### config.mk
export PLATFORM = asap7
export DESIGN_NAME = ws2812_pixbuf_flat
export DESIGN_NICKNAME = d
export VERILOG_FILES = /design/src/rtl/ws2812_pixbuf_if.sv /design/src/rtl/ws2812_pixbuf.sv /design/src/flat_wrapper.sv
export SDC_FILE = /design/constraint.sdc
export NUM_CORES = 1
export LEC_CHECK = 0
export BUFFER_PORTS_ARGS = -buffer_cell BUFx2_ASAP7_75t_R
export CAP_MARGIN = 30
export CORE_MARGIN = 1.5
export CORE_UTILIZATION = 58
export CORNER = TC
export DETAILED_ROUTE_END_ITERATION = 6
export GPL_TIMING_DRIVEN = 0
export PLACE_DENSITY = 0.77
export SYNTH_ARGS = -nofsm -noshare
export SYNTH_HDL_FRONTEND = slang
export SYNTH_SLANG_ARGS = --single-unit
### constraint.sdc
# times in ps, capacitances in fF
create_clock -name clk -period 900 [get_ports clk]
set_input_delay 0 -clock clk [delete_from_list [all_inputs] [get_ports clk]]
set_output_delay 0 -clock clk [all_outputs]
set_load 2 [all_outputs]
### src/rtl/ws2812_pixbuf_if.sv
// Pixel buffer bundle: producer write/commit port plus the driver's address/colour port.
// Purely combinational wiring; no latency and no backpressure of its own.
interface ws2812_pixbuf_if #(
  parameter int ADDR_W = 3
);
  logic              wr_en;
  logic [ADDR_W-1:0] wr_addr;
  logic [23:0]       wr_data;
  logic              commit;
  logic              busy;
  logic              swapped;
  logic [ADDR_W-1:0] address;
  logic              new_address;
  logic [7:0]        red;
  logic [7:0]        green;
  logic [7:0]        blue;

  modport master (
    output wr_en, wr_addr, wr_data, commit, address, new_address,
    input  busy, swapped, red, green, blue
  );

  modport slave (
    input  wr_en, wr_addr, wr_data, commit, address, new_address,
    output busy, swapped, red, green, blue
  );
endinterface

### src/rtl/ws2812_pixbuf.sv
// Double-buffered ws2812 pixel store; back bank swaps to front only at driver address 0.
// Read latency 1 cycle (2 with WS2812_PIXBUF_GAMMA_EN); writes dropped while busy (commit pending).
module ws2812_pixbuf #(
  parameter int NUM_LEDS = 8,
  parameter int ADDR_W   = 3
) (
  input logic        clk,
  input logic        reset,
  ws2812_pixbuf_if.slave bus
);
  localparam logic [ADDR_W:0] LIMIT = (ADDR_W + 1)'(NUM_LEDS);

  logic [23:0] mem [2][NUM_LEDS];
  logic        front_sel;
  logic        pending;
  logic        swapped_q;
  logic [23:0] pix_q;

  logic        wr_ok;
  logic        rd_ok;
  logic        swap_ev;
  logic        rd_bank;
  logic [23:0] rd_pix;

  assign wr_ok   = bus.wr_en && !pending && ({1'b0, bus.wr_addr} < LIMIT);
  assign rd_ok   = {1'b0, bus.address} < LIMIT;
  assign swap_ev = bus.new_address && (bus.address == '0) && pending;
  // Pixel 0 of the swap cycle already comes from the newly presented bank.
  assign rd_bank = front_sel ^ swap_ev;
  assign rd_pix  = rd_ok ? mem[rd_bank][bus.address] : 24'h0;

  always_ff @(posedge clk) begin
    if (wr_ok) begin
      mem[~front_sel][bus.wr_addr] <= bus.wr_data;
    end
  end

  always_ff @(posedge clk) begin
    if (reset) begin
      front_sel <= 1'b0;
      pending   <= 1'b0;
      swapped_q <= 1'b0;
    end else begin
      swapped_q <= swap_ev;
      if (swap_ev) begin
        front_sel <= ~front_sel;
        pending   <= bus.commit;
      end else if (bus.commit) begin
        pending <= 1'b1;
      end
    end
  end

`ifdef WS2812_PIXBUF_GAMMA_EN
  logic [23:0] raw_q;
  logic        raw_vld;

  function automatic logic [7:0] gamma(input logic [7:0] c);
    logic [15:0] p;
    p = ({8'h00, c} * {8'h00, c}) + {8'h00, c};
    return p[15:8];
  endfunction

  always_ff @(posedge clk) begin
    if (reset) begin
      raw_q   <= 24'h0;
      raw_vld <= 1'b0;
      pix_q   <= 24'h0;
    end else begin
      raw_vld <= bus.new_address;
      if (bus.new_address) begin
        raw_q <= rd_pix;
      end
      if (raw_vld) begin
        pix_q <= {gamma(raw_q[23:16]), gamma(raw_q[15:8]), gamma(raw_q[7:0])};
      end
    end
  end
`else
  always_ff @(posedge clk) begin
    if (reset) begin
      pix_q <= 24'h0;
    end else if (bus.new_address) begin
      pix_q <= rd_pix;
    end
  end
`endif

  assign bus.busy    = pending;
  assign bus.swapped = swapped_q;
  assign bus.red     = pix_q[23:16];
  assign bus.green   = pix_q[15:8];
  assign bus.blue    = pix_q[7:0];
endmodule

### src/flat_wrapper.sv
// flat-port wrapper written by rule: the top's interface ports become plain ports
module ws2812_pixbuf_flat 
#(
  parameter int NUM_LEDS = 8,
  parameter int ADDR_W   = 3
)
  (clk, reset, bus_wr_en, bus_wr_addr, bus_wr_data, bus_commit, bus_address, bus_new_address, bus_busy, bus_swapped, bus_red, bus_green, bus_blue);
  ws2812_pixbuf_if #(.ADDR_W(ADDR_W)) bus_i ();
  input logic clk;
  input logic reset;
  input wire logic [$bits(bus_i.wr_en)-1:0] bus_wr_en;
  input wire logic [$bits(bus_i.wr_addr)-1:0] bus_wr_addr;
  input wire logic [$bits(bus_i.wr_data)-1:0] bus_wr_data;
  input wire logic [$bits(bus_i.commit)-1:0] bus_commit;
  input wire logic [$bits(bus_i.address)-1:0] bus_address;
  input wire logic [$bits(bus_i.new_address)-1:0] bus_new_address;
  output wire logic [$bits(bus_i.busy)-1:0] bus_busy;
  output wire logic [$bits(bus_i.swapped)-1:0] bus_swapped;
  output wire logic [$bits(bus_i.red)-1:0] bus_red;
  output wire logic [$bits(bus_i.green)-1:0] bus_green;
  output wire logic [$bits(bus_i.blue)-1:0] bus_blue;
  assign bus_i.wr_en = bus_wr_en;
  assign bus_i.wr_addr = bus_wr_addr;
  assign bus_i.wr_data = bus_wr_data;
  assign bus_i.commit = bus_commit;
  assign bus_i.address = bus_address;
  assign bus_i.new_address = bus_new_address;
  assign bus_busy = bus_i.busy;
  assign bus_swapped = bus_i.swapped;
  assign bus_red = bus_i.red;
  assign bus_green = bus_i.green;
  assign bus_blue = bus_i.blue;
  ws2812_pixbuf #(.NUM_LEDS(NUM_LEDS), .ADDR_W(ADDR_W)) u_core (.clk(clk), .reset(reset), .bus(bus_i));
endmodule
==> impl_metrics.py, run 1 <==
metrics = {
    "clock_tree": {
        "insertion_delay_ps": 97,
        "cts_resized": 0,
        "cts_root_buf": "BUFx8",
        "clk_path_buf_depth": 3,
        "cts_hold_buf": 142,
        "cts.htree.levels": 1,
        "clk_pin_slew_worst_paths_ps": 19,
        "clock-sinks": 411,
        "cts_buffers": 22,
        "cts_setup_buffers": 0,
        "cts_tree": "done",
    },
    "die": {
        "coreArea_sq_um": 448,
        "die_h_um": 24.3,
        "dieArea_sq_um": 591,
        "ioPinCount": 61,
        "die_w_um": 24.3,
        "row_count": 78,
        "initial_core_util": 0.588,
    },
    "sta": {
        "period_needed_ps": 418,
        "fmax_mhz": 2390,
        "slew_headroom": 0.668,
        "final_hold_viol_count": 0,
        "rsz0062_at_grt": "no",
        "report.final.setup_viol": 0,
        "clock_skew_ps": 10.6,
        "fin_crit_sh": 0.464,
        "whs_ps": 3.22,
        "worst_pin_slew_ps": 106,
        "tns_ps": 0,
        "slew_violations": 0,
    },
    "synthesis": {
        "ys_warn_count": 1,
        "avgSynthCellArea_sq_um": 0.131,
        "netlist.area_leader.share": 0.455,
        "syn_nets": 2039,
        "syn-cell-area_sq_um": 263,
        "ys_seq_area_frac": 0.455,
        "yosysTopAreaCell": "DFFHQNx1",
        "synthTopCellsByArea": "DFFHQNx1 (45%), NAND2x1 (12%), NOR2x1 (8.9%)",
        "ys.flop_type": "DFFHQNx1",
        "async_reset_ff_frac": 0,
        "syn_inst": 2004,
        "synth_common_cells": "DFFHQNx1 (411), NAND2x1 (372), NOR2x1 (267), AO21x1 (264), BUFx2 (173)",
        "ys_seq_elements": 411,
        "synth_most_common_cell": "DFFHQNx1",
        "yosysUniqueCellTypes": 23,
    },
    "power": {
        "p_switching_w": 0.000348,
        "leakage_nw": 267,
        "power_frac_clock": 0.284,
        "p_comb_frac": 0.171,
        "ir_drop_v": 0.00263,
        "intPower_w": 0.00101,
        "p_sw_frac": 0.257,
        "powerDensity_nw_per_um2": 4650,
        "seqPwrFrac": 0.545,
    },
    "routing": {
        "wl_um": 7670,
        "vias": 20100,
        "first_pass_iters": 5,
        "drc": 0,
        "antenna_left": 0,
        "vias_per_cell": 8.40,
        "initialDrtViolationCount": 565,
        "avgRoutedWirePerCell_um": 3.20,
    },
    "critical_path": {
        "crit_arrival_ps": 504,
        "cp-start-kind": "flop",
        "crit_path_max_fanout": 10,
        "end_kind": "flop",
        "required_ps": 987,
        "critical_path_class": "reg2reg",
    },
    "place": {
        "hpwl_um": 4980,
        "gp_congestion": 0.593,
        "port_buffers": 60,
    },
    "final_layout": {
        "diodes": 0,
        "drive_gt1_frac": 0.326,
        "nets": 2265,
        "area_delta_synth_final_pct": 10.6,
    },
    "global_routing": {
        "grt_pass1_wl_um": 10900,
        "grt_max_degree": 24,
        "grt_pass1_vias": 17600,
        "grt.total_usage": 0.152,
        "globalRouteOverflowTotal": 0,
    },
    "worst_hold_path": {
        "hold_path_class": "in2reg",
    },
    "status": {
        "run_status": "completed",
    },
    "run": {
        "drv_cap": 0,
    },
}
-- per-layer routing --
| layer | track usage | routed length, um | part of all wire |
|---|---|---|---|
| M2 | 0.358 | 2500 | 0.33 |
| M3 | 0.305 | 3600 | 0.47 |
| M4 | 0.0493 | 1340 | 0.17 |
| M5 | 0.0287 | 225 | 0.029 |
| M6 | 0 | 12 | 0.0016 |
| M7 | 0 | 0 | 0 |
-- through the flow --
step	instance area, sq um	power [W]	setup slack, ps	std cells	util
floorplan	263	0.000929	571	2004	-
global placement	272	0.000961	525	2220	0.608
detailed placement	272	0.000965	521	2220	0.608
CTS	291	0.00135	496	2397	0.650
global route	291	0.00138	478	2397	0.650
finish	291	0.00135	482	2397	0.650
-- cells by family (layout without fill, tap and decap cells) --
| family | Yosys count | count (layout) | synth area share |
|---|---|---|---|
| and+or+nand+nor | 736 | 736 | 0.247 |
| AOI/OAI and AO/OA | 594 | 594 | 0.234 |
| DFF | 411 | 411 | 0.455 |
| xor gates and xnor gates | 2 | 2 | 0.00122 |
| buffers and inverters | 261 | 498 | 0.0635 |
-- worst max-delay path: stages, from the launching register on --
cell	delay (ps)
DFFHQNx1	63
OR5x1	46
BUFx2	20
BUFx2	27
XNOR2x2	45
BUFx2	48
BUFx2	60
AOI21x1	18
AO221x1	37
OA211x2	33
-- layout make-up --
cell class / instances / area, sq um
Timing Repair Buffer: 202 / 14.7
Buffer: 177 / 13.0
Tap cell: 156 / 4.55
Sequential cell: 411 / 120
Clock buffer: 35 / 8.70
Inverter: 84 / 3.69
Fill cell: 2273 / 157
Multi-Input combinational cell: 1332 / 127
-- sequential cells by signal, indices dropped and copies added, names as in the netlist --
register	cells
u_core.mem	384
u_core.pix_q	24
u_core.bus.busy	1
u_core.bus.swapped	1
u_core.front_sel	1
-- placed cells by master, fill, tap and decap left out, drive strengths merged, types with 9 or more instances in the layout --
master,n
OA21,145
AND4,9
AO21,264
AO221,22
OR4,28
AOI21,43
OA211,70
NAND2,372
DFFHQN,411
NOR2,267
BUF,414
AO33,50
AND2,47
INV,84
-- power groups by stage --
stage	logic, W	clock network, W	registers [W]
4_1_cts	0.000228	0.000381	0.000738
2_1_floorplan	0.000180	0	0.000749
3_5_place_dp	0.000210	0	0.000755
5_1_grt	0.000241	0.000397	0.000741
6_report	0.000231	0.000385	0.000738
3_3_place_gp	0.000208	0	0.000754
-- path summary, 6_finish.rpt --
check                                          end  slack, ps         startpoint  depth (start not counted)
worst min-delay path            u_core.mem[1][168]          3     bus_wr_data[0]                          6
worst max register to register     u_core.pix_q[4]        482    u_core.bus.busy                          9
worst min register to register   u_core.mem[0][75]         66  u_core.mem[0][75]                          2
worst max-delay path               u_core.pix_q[4]        482    u_core.bus.busy                          9
Note: power is estimated with default switching activity, not from simulation.
==> run 2, diff against run 1 <==
--- a/config.mk
+++ b/config.mk
@@ -8,11 +8,11 @@
 export BUFFER_PORTS_ARGS = -buffer_cell BUFx2_ASAP7_75t_R
 export CAP_MARGIN = 30
 export CORE_MARGIN = 1.5
-export CORE_UTILIZATION = 58
+export CORE_UTILIZATION = 56
 export CORNER = TC
 export DETAILED_ROUTE_END_ITERATION = 6
 export GPL_TIMING_DRIVEN = 0
-export PLACE_DENSITY = 0.77
+export PLACE_DENSITY = 0.78
 export SYNTH_ARGS = -nofsm -noshare
 export SYNTH_HDL_FRONTEND = slang
 export SYNTH_SLANG_ARGS = --single-unit
==> constraint.sdc (replaced) <==
# times in ps, capacitances in fF
create_clock -name clk -period 350 [get_ports clk]
set_input_delay 0 -clock clk [delete_from_list [all_inputs] [get_ports clk]]
set_output_delay 0 -clock clk [all_outputs]
set_load 2 [all_outputs]
==> run 2 against run 1 <==
Compared with the run above:
- the flow now finishes with violations (setup timing)
- clock-buffer cell count down 3
- register-to-register slack worse by 480 ps
- clock skew up 0.73 ps
- hold slack worse by 1.9 ps
- non-clock buffer count up 9
- utilization down 0.86 points
- die area up 3.1%
- critical endpoint is now u_core.pix_q[23]
- largest cell class unchanged
- largest power group unchanged
==> impl_metrics.py, run 2 (synthesis results as in run 1) <==
metrics = {
    "status": {
        "run_status": "complete, but fails checks",
        "failed_checks": "setup timing",
    },
    "clock_tree": {
        "clk_pin_slew_worst_paths_ps": 23,
        "cts_buffers": 23,
        "cts_tree": "done",
        "insertion_delay_ps": 98,
        "cts.htree.levels": 1,
        "clock-sinks": 411,
        "clk_path_buf_depth": 3,
        "cts_root_buf": "BUFx8",
    },
    "place": {
        "gp_congestion": 0.625,
        "dp_cells": 2222,
        "port_buffers": 60,
        "hpwl_um": 4960,
    },
    "routing": {
        "vias": 20300,
        "drc": 0,
        "wl_um": 7660,
        "initialDrtViolationCount": 518,
        "first_pass_iters": 6,
        "avgRoutedWirePerCell_um": 3.17,
        "vias_per_cell": 8.42,
        "antenna_left": 0,
    },
    "final_layout": {
        "drive_gt1_frac": 0.331,
        "largest_reg_flops": 384,
        "largest_registers": "u_core.mem: 384 flops, u_core.pix_q: 24 flops",
        "final_cells": 2413,
        "area_delta_synth_final_pct": 12.5,
        "layout_common_cells": "DFFHQNx1 (411), NAND2x1 (370), BUFx2 (350)",
        "layout_commonest_cell": "DFFHQNx1",
        "largest-register": "u_core.mem",
        "fillers": 2321,
        "nets": 2275,
        "diodes": 0,
    },
    "global_routing": {
        "grt_pass1_vias": 17500,
        "grt_max_degree": 27,
        "grt_pass1_wl_um": 10800,
        "top_usage_layer": "M2",
        "grt.total_usage": 0.145,
        "grtUsagem2": 0.338,
        "m3_usage": 0.294,
        "globalRouteOverflowTotal": 0,
        "grt.m4_usage": 0.0420,
    },
    "critical_path": {
        "crit_arrival_ps": 439,
        "slowest_stage": "OR5x1",
        "critical_path_class": "reg2reg",
        "cp_num_cells": 7,
        "crit_path_max_fanout": 10,
        "end_kind": "flop",
        "required_ps": 437,
        "r2r_cells": 7,
        "slowest_delay_ps": 67,
        "crit_family": "compound AO/OA/AOI/OAI gates",
        "crit_buf_inv": 1,
        "cp-start-kind": "flop",
        "worstPathCellList": "OR5x1 -> XNOR2x2 -> BUFx4f -> NAND2x1 -> AO33x2 -> AO221x1 -> OA211x2",
    },
    "sta": {
        "report.final.setup_viol": 10,
        "tns_ps": -12.5,
        "whs_ps": 1.31,
        "layout_setup_ws_ps": -2.56,
        "fmax_mhz": 2840,
        "slew_headroom": 0.648,
        "final_hold_viol_count": 0,
        "clock_skew_ps": 11.3,
        "fin_crit_sh": 1.01,
        "rsz0062_at_grt": "yes",
        "slew_violations": 0,
        "worst_pin_slew_ps": 113,
        "period_needed_ps": 353,
    },
    "die": {
        "coreArea_sq_um": 462,
        "ioPinCount": 61,
        "die_h_um": 24.7,
        "row_count": 79,
        "dieArea_sq_um": 610,
        "initial_core_util": 0.570,
        "die_w_um": 24.7,
    },
    "run": {
        "drv_cap": 0,
    },
    "power": {
        "power_w": 0.00361,
        "leakage_nw": 278,
        "powerDensity_nw_per_um2": 12200,
        "ir_drop_v": 0.00940,
    },
    "worst_hold_path": {
        "hold_depth": 6,
        "hold_path_class": "in2reg",
    },
}
## run 2: area by class of cell
| class | instances | area [sq um] | area share |
|---|---|---|---|
| Buffer | 176 | 14.7 | 0.0497 |
| Clock inverter | 8 | 0.977 | 0.00330 |
| Sequential cell | 411 | 120 | 0.404 |
| Clock buffer | 32 | 9.72 | 0.0328 |
| Multi-Input combinational cell | 1332 | 127 | 0.428 |
| Inverter | 84 | 3.70 | 0.0125 |
| Timing Repair Buffer | 212 | 15.8 | 0.0535 |
| Tap cell | 158 | 4.61 | 0.0155 |
## run 2: path summary, 6_finish.rpt
check	from	end	slack, ps
worst min-delay path	bus_wr_data[15]	u_core.mem[1][135]	1
worst max register to register	u_core.bus.busy	u_core.pix_q[23]	-3
worst max-delay path	u_core.bus.busy	u_core.pix_q[23]	-3
worst min register to register	u_core.mem[0][180]	u_core.mem[0][180]	66
## run 2: power by group
part	total [W]	switching [W]	internal [W]
Sequential	0.00189	0.000165	0.00173
Clock	0.00112	0.000511	0.000608
Combinational	0.000600	0.000254	0.000346
Total	0.00361	0.000930	0.00268
## run 2: what timing repair did
action | CTS | global route
setup endpoints to repair | 44 | 37
hold buffers | 145 | 0
endpoints found under the hold margin | 392 | 0
cloned | 0 | 0
pin swaps | 0 | 3
setup buffers | 1 | 6
resized for setup | 25 | 45
## run 2: tightest hold or removal path: stages
cell	delay [ps]
BUFx2	15
BUFx2	17
BUFx2	17
BUFx2	17
BUFx2	25
AO21x1	24
## run 2: stage by stage
| step | utilization | cell area, sq um | setup WS (ps) |
|---|---|---|---|
| finish | 0.642 | 296 | -2.56 |
| global route | 0.642 | 296 | -5.88 |
| CTS | 0.637 | 294 | -0.607 |
| detailed placement | 0.590 | 272 | -25.7 |
| global placement | 0.590 | 272 | -22.6 |
| floorplan | - | 263 | 20.9 |
## run 2: routing by layer
metal  vias to the layer above  wire length (um)
M7                           -                 0
M6                           2                15
M5                          16               301
M4                         252              1200
M3                        1863              3600
M2                       11000              2540
M1                        7182                 -
==> run 3, diff against run 2 <==
--- a/config.mk
+++ b/config.mk
@@ -5,12 +5,12 @@
 export SDC_FILE = /design/constraint.sdc
 export NUM_CORES = 1
 export LEC_CHECK = 0
-export BUFFER_PORTS_ARGS = -buffer_cell BUFx2_ASAP7_75t_R
 export CAP_MARGIN = 30
 export CORE_MARGIN = 1.5
-export CORE_UTILIZATION = 56
+export CORE_UTILIZATION = 57
 export CORNER = TC
 export DETAILED_ROUTE_END_ITERATION = 6
+export DONT_BUFFER_PORTS = 1
 export GPL_TIMING_DRIVEN = 0
 export PLACE_DENSITY = 0.78
 export SYNTH_ARGS = -nofsm -noshare
==> run 3 against run 2 <==
Compared with the run above:
- the run still ends with setup timing unresolved
- utilization is 0.15 points higher
- global-route usage is 0.58 points higher
- flip-flop and latch count stayed put
- final area is 0.76% lower
- non-clock buffer count is 11 lower
- largest power group unchanged
==> impl_metrics.py, run 3 (synthesis results as in run 1) <==
metrics = {
    "status": {
        "run_status": "complete, but fails checks",
        "failed_checks": "setup timing",
    },
    "critical_path": {
        "cp-start-kind": "flop",
        "crit_arrival_ps": 442,
        "rr_startpoint": "u_core.bus.busy",
        "critical_path_class": "reg2reg",
        "slowest_delay_ps": 55,
        "crit_path_max_fanout": 10,
        "crit_path_start": "u_core.bus.busy",
        "end_kind": "flop",
        "r2r_slack_ps": -5,
        "required_ps": 437,
        "worstPathCellList": "OR5x1 -> BUFx6f -> XNOR2x2 -> BUFx3 -> NAND2x1 -> OA211x2 -> OR4x1 -> OA211x2",
        "slowest_stage": "DFFHQNx1",
        "cp_common_cell": "OA211x2",
    },
    "routing": {
        "first_pass_iters": 4,
        "vias": 20200,
        "initialDrtViolationCount": 536,
        "vias_per_cell": 8.42,
        "avgRoutedWirePerCell_um": 3.22,
        "drc": 0,
        "antenna_left": 0,
        "wl_um": 7730,
    },
    "final_layout": {
        "nets": 2265,
        "diodes": 0,
        "final_cells": 2404,
        "drive_gt1_frac": 0.327,
        "utilization": 0.643,
        "largest_reg_flops": 384,
        "fillers": 2297,
        "area_delta_synth_final_pct": 11.7,
        "layout_common_cells": "DFFHQNx1 (411), NAND2x1 (372), BUFx2 (337)",
        "largest_registers": "u_core.mem: 384 flops, u_core.pix_q: 24 flops",
        "layout_commonest_cell": "DFFHQNx1",
        "largest-register": "u_core.mem",
    },
    "place": {
        "port_buffers": 0,
        "gp_congestion": 0.614,
        "hpwl_um": 4970,
        "dp_cells": 2162,
    },
    "global_routing": {
        "grtUsagem2": 0.352,
        "globalRouteOverflowTotal": 0,
        "grt_pass1_vias": 17400,
        "m3_usage": 0.307,
        "grt.total_usage": 0.150,
        "grt.m4_usage": 0.0490,
        "grt_pass1_wl_um": 10800,
        "top_usage_layer": "M2",
        "grt_max_degree": 26,
    },
    "power": {
        "p_comb_frac": 0.169,
        "power_frac_clock": 0.298,
        "seqPwrFrac": 0.534,
        "p_sw_frac": 0.257,
        "intPower_w": 0.00264,
        "ir_drop_v": 0.00837,
        "p_switching_w": 0.000911,
        "powerDensity_nw_per_um2": 12100,
        "leakage_nw": 274,
    },
    "clock_tree": {
        "cts_tree": "done",
        "clock-sinks": 411,
        "cts_root_buf": "BUFx8",
        "insertion_delay_ps": 96,
        "clk_path_buf_depth": 3,
        "clk_pin_slew_worst_paths_ps": 23,
        "cts.htree.levels": 1,
        "cts_buffers": 22,
    },
    "sta": {
        "clock_skew_ps": 10.9,
        "layout_setup_ws_ps": -5.16,
        "worst_pin_slew_ps": 93.3,
        "slew_headroom": 0.708,
        "period_needed_ps": 355,
        "rsz0062_at_grt": "yes",
        "fin_crit_sh": 1.01,
        "slew_violations": 0,
        "fmax_mhz": 2820,
        "report.final.setup_viol": 13,
        "final_hold_viol_count": 0,
    },
    "worst_hold_path": {
        "hold_path_class": "in2reg",
        "min_from": "bus_wr_data[10]",
    },
    "run": {
        "drv_cap": 0,
    },
    "die": {
        "ioPinCount": 61,
        "dieArea_sq_um": 600,
        "row_count": 79,
        "initial_core_util": 0.576,
        "coreArea_sq_um": 457,
        "die_h_um": 24.5,
        "die_w_um": 24.5,
    },
}
run 3: changes by cell type in the layout (fill, tap and decap cells not counted), sizes merged:
cell and delta:
INV -2, CKINVDC -1, BUF -8, XNOR2 +2
run 3: metrics by stage:
stage	total power (W)	hold slack [ps]	instance area (sq um)	TNS (ps)	setup slack, ps
global placement	0.00245	-2.02	268	-952	-30.8
global route	0.00361	0.202	294	-99.5	-9.40
floorplan	0.00239	-2.59	263	0	20.9
CTS	0.00353	0.541	292	-0.361	-0.153
detailed placement	0.00246	-1.88	268	-1044	-31.6
finish	0.00355	3.49	294	-29.8	-5.16
run 3: worst paths after layout:
kind | end | cells past startpoint
worst max register to register | u_core.pix_q[5] | 8
worst max-delay path | u_core.pix_q[5] | 8
worst min register to register | u_core.mem[0][174] | 2
worst min-delay path | u_core.mem[1][58] | 6
run 3: worst max-delay path, delay by kind of cell, from the launching register on:
family                    cells  cell delay [ps]
buffers and inverters         2               65
and+or+nand+nor               3               99
AOI/OAI and AO/OA             2               73
xor gates and xnor gates      1               42
DFF                           1               55
run 3: area by class of cell:
type | instances | area [sq um] | share of cell area
sequential | 411 | 120 | 0.407
multi-input combinational | 1334 | 127 | 0.432
inverter | 84 | 3.70 | 0.0126
clock inverter | 5 | 0.423 | 0.00144
tap | 158 | 4.61 | 0.0157
clock buffer | 35 | 9.30 | 0.0316
timing repair buffer | 200 | 14.7 | 0.0501
buffer | 177 | 14.3 | 0.0487
run 3: routing by layer:
layer	routed length (um)	part of all wire	up-vias
M1	-	-	7161
M2	2570	0.33	11000
M3	3650	0.47	1896
M4	1290	0.17	164
M5	225	0.029	2
M6	0	0	0
M7	0	0	-
run 3: power groups by stage:
stage | sequential (W) | clock [W] | combinational (W)
finish | 0.00189 | 0.00106 | 0.000598
global route | 0.00190 | 0.00109 | 0.000621
CTS | 0.00190 | 0.00105 | 0.000587
detailed placement | 0.00194 | 0 | 0.000516
global placement | 0.00194 | 0 | 0.000510
floorplan | 0.00192 | 0 | 0.000463
run 3: what timing repair did:
item,CTS,global route
setup buffers,1,4
hold endpoints to repair,411,0
hold buffers,193,0
setup endpoints to repair,44,71
pin swaps,0,2
gates cloned,0,4
resized for setup,28,31
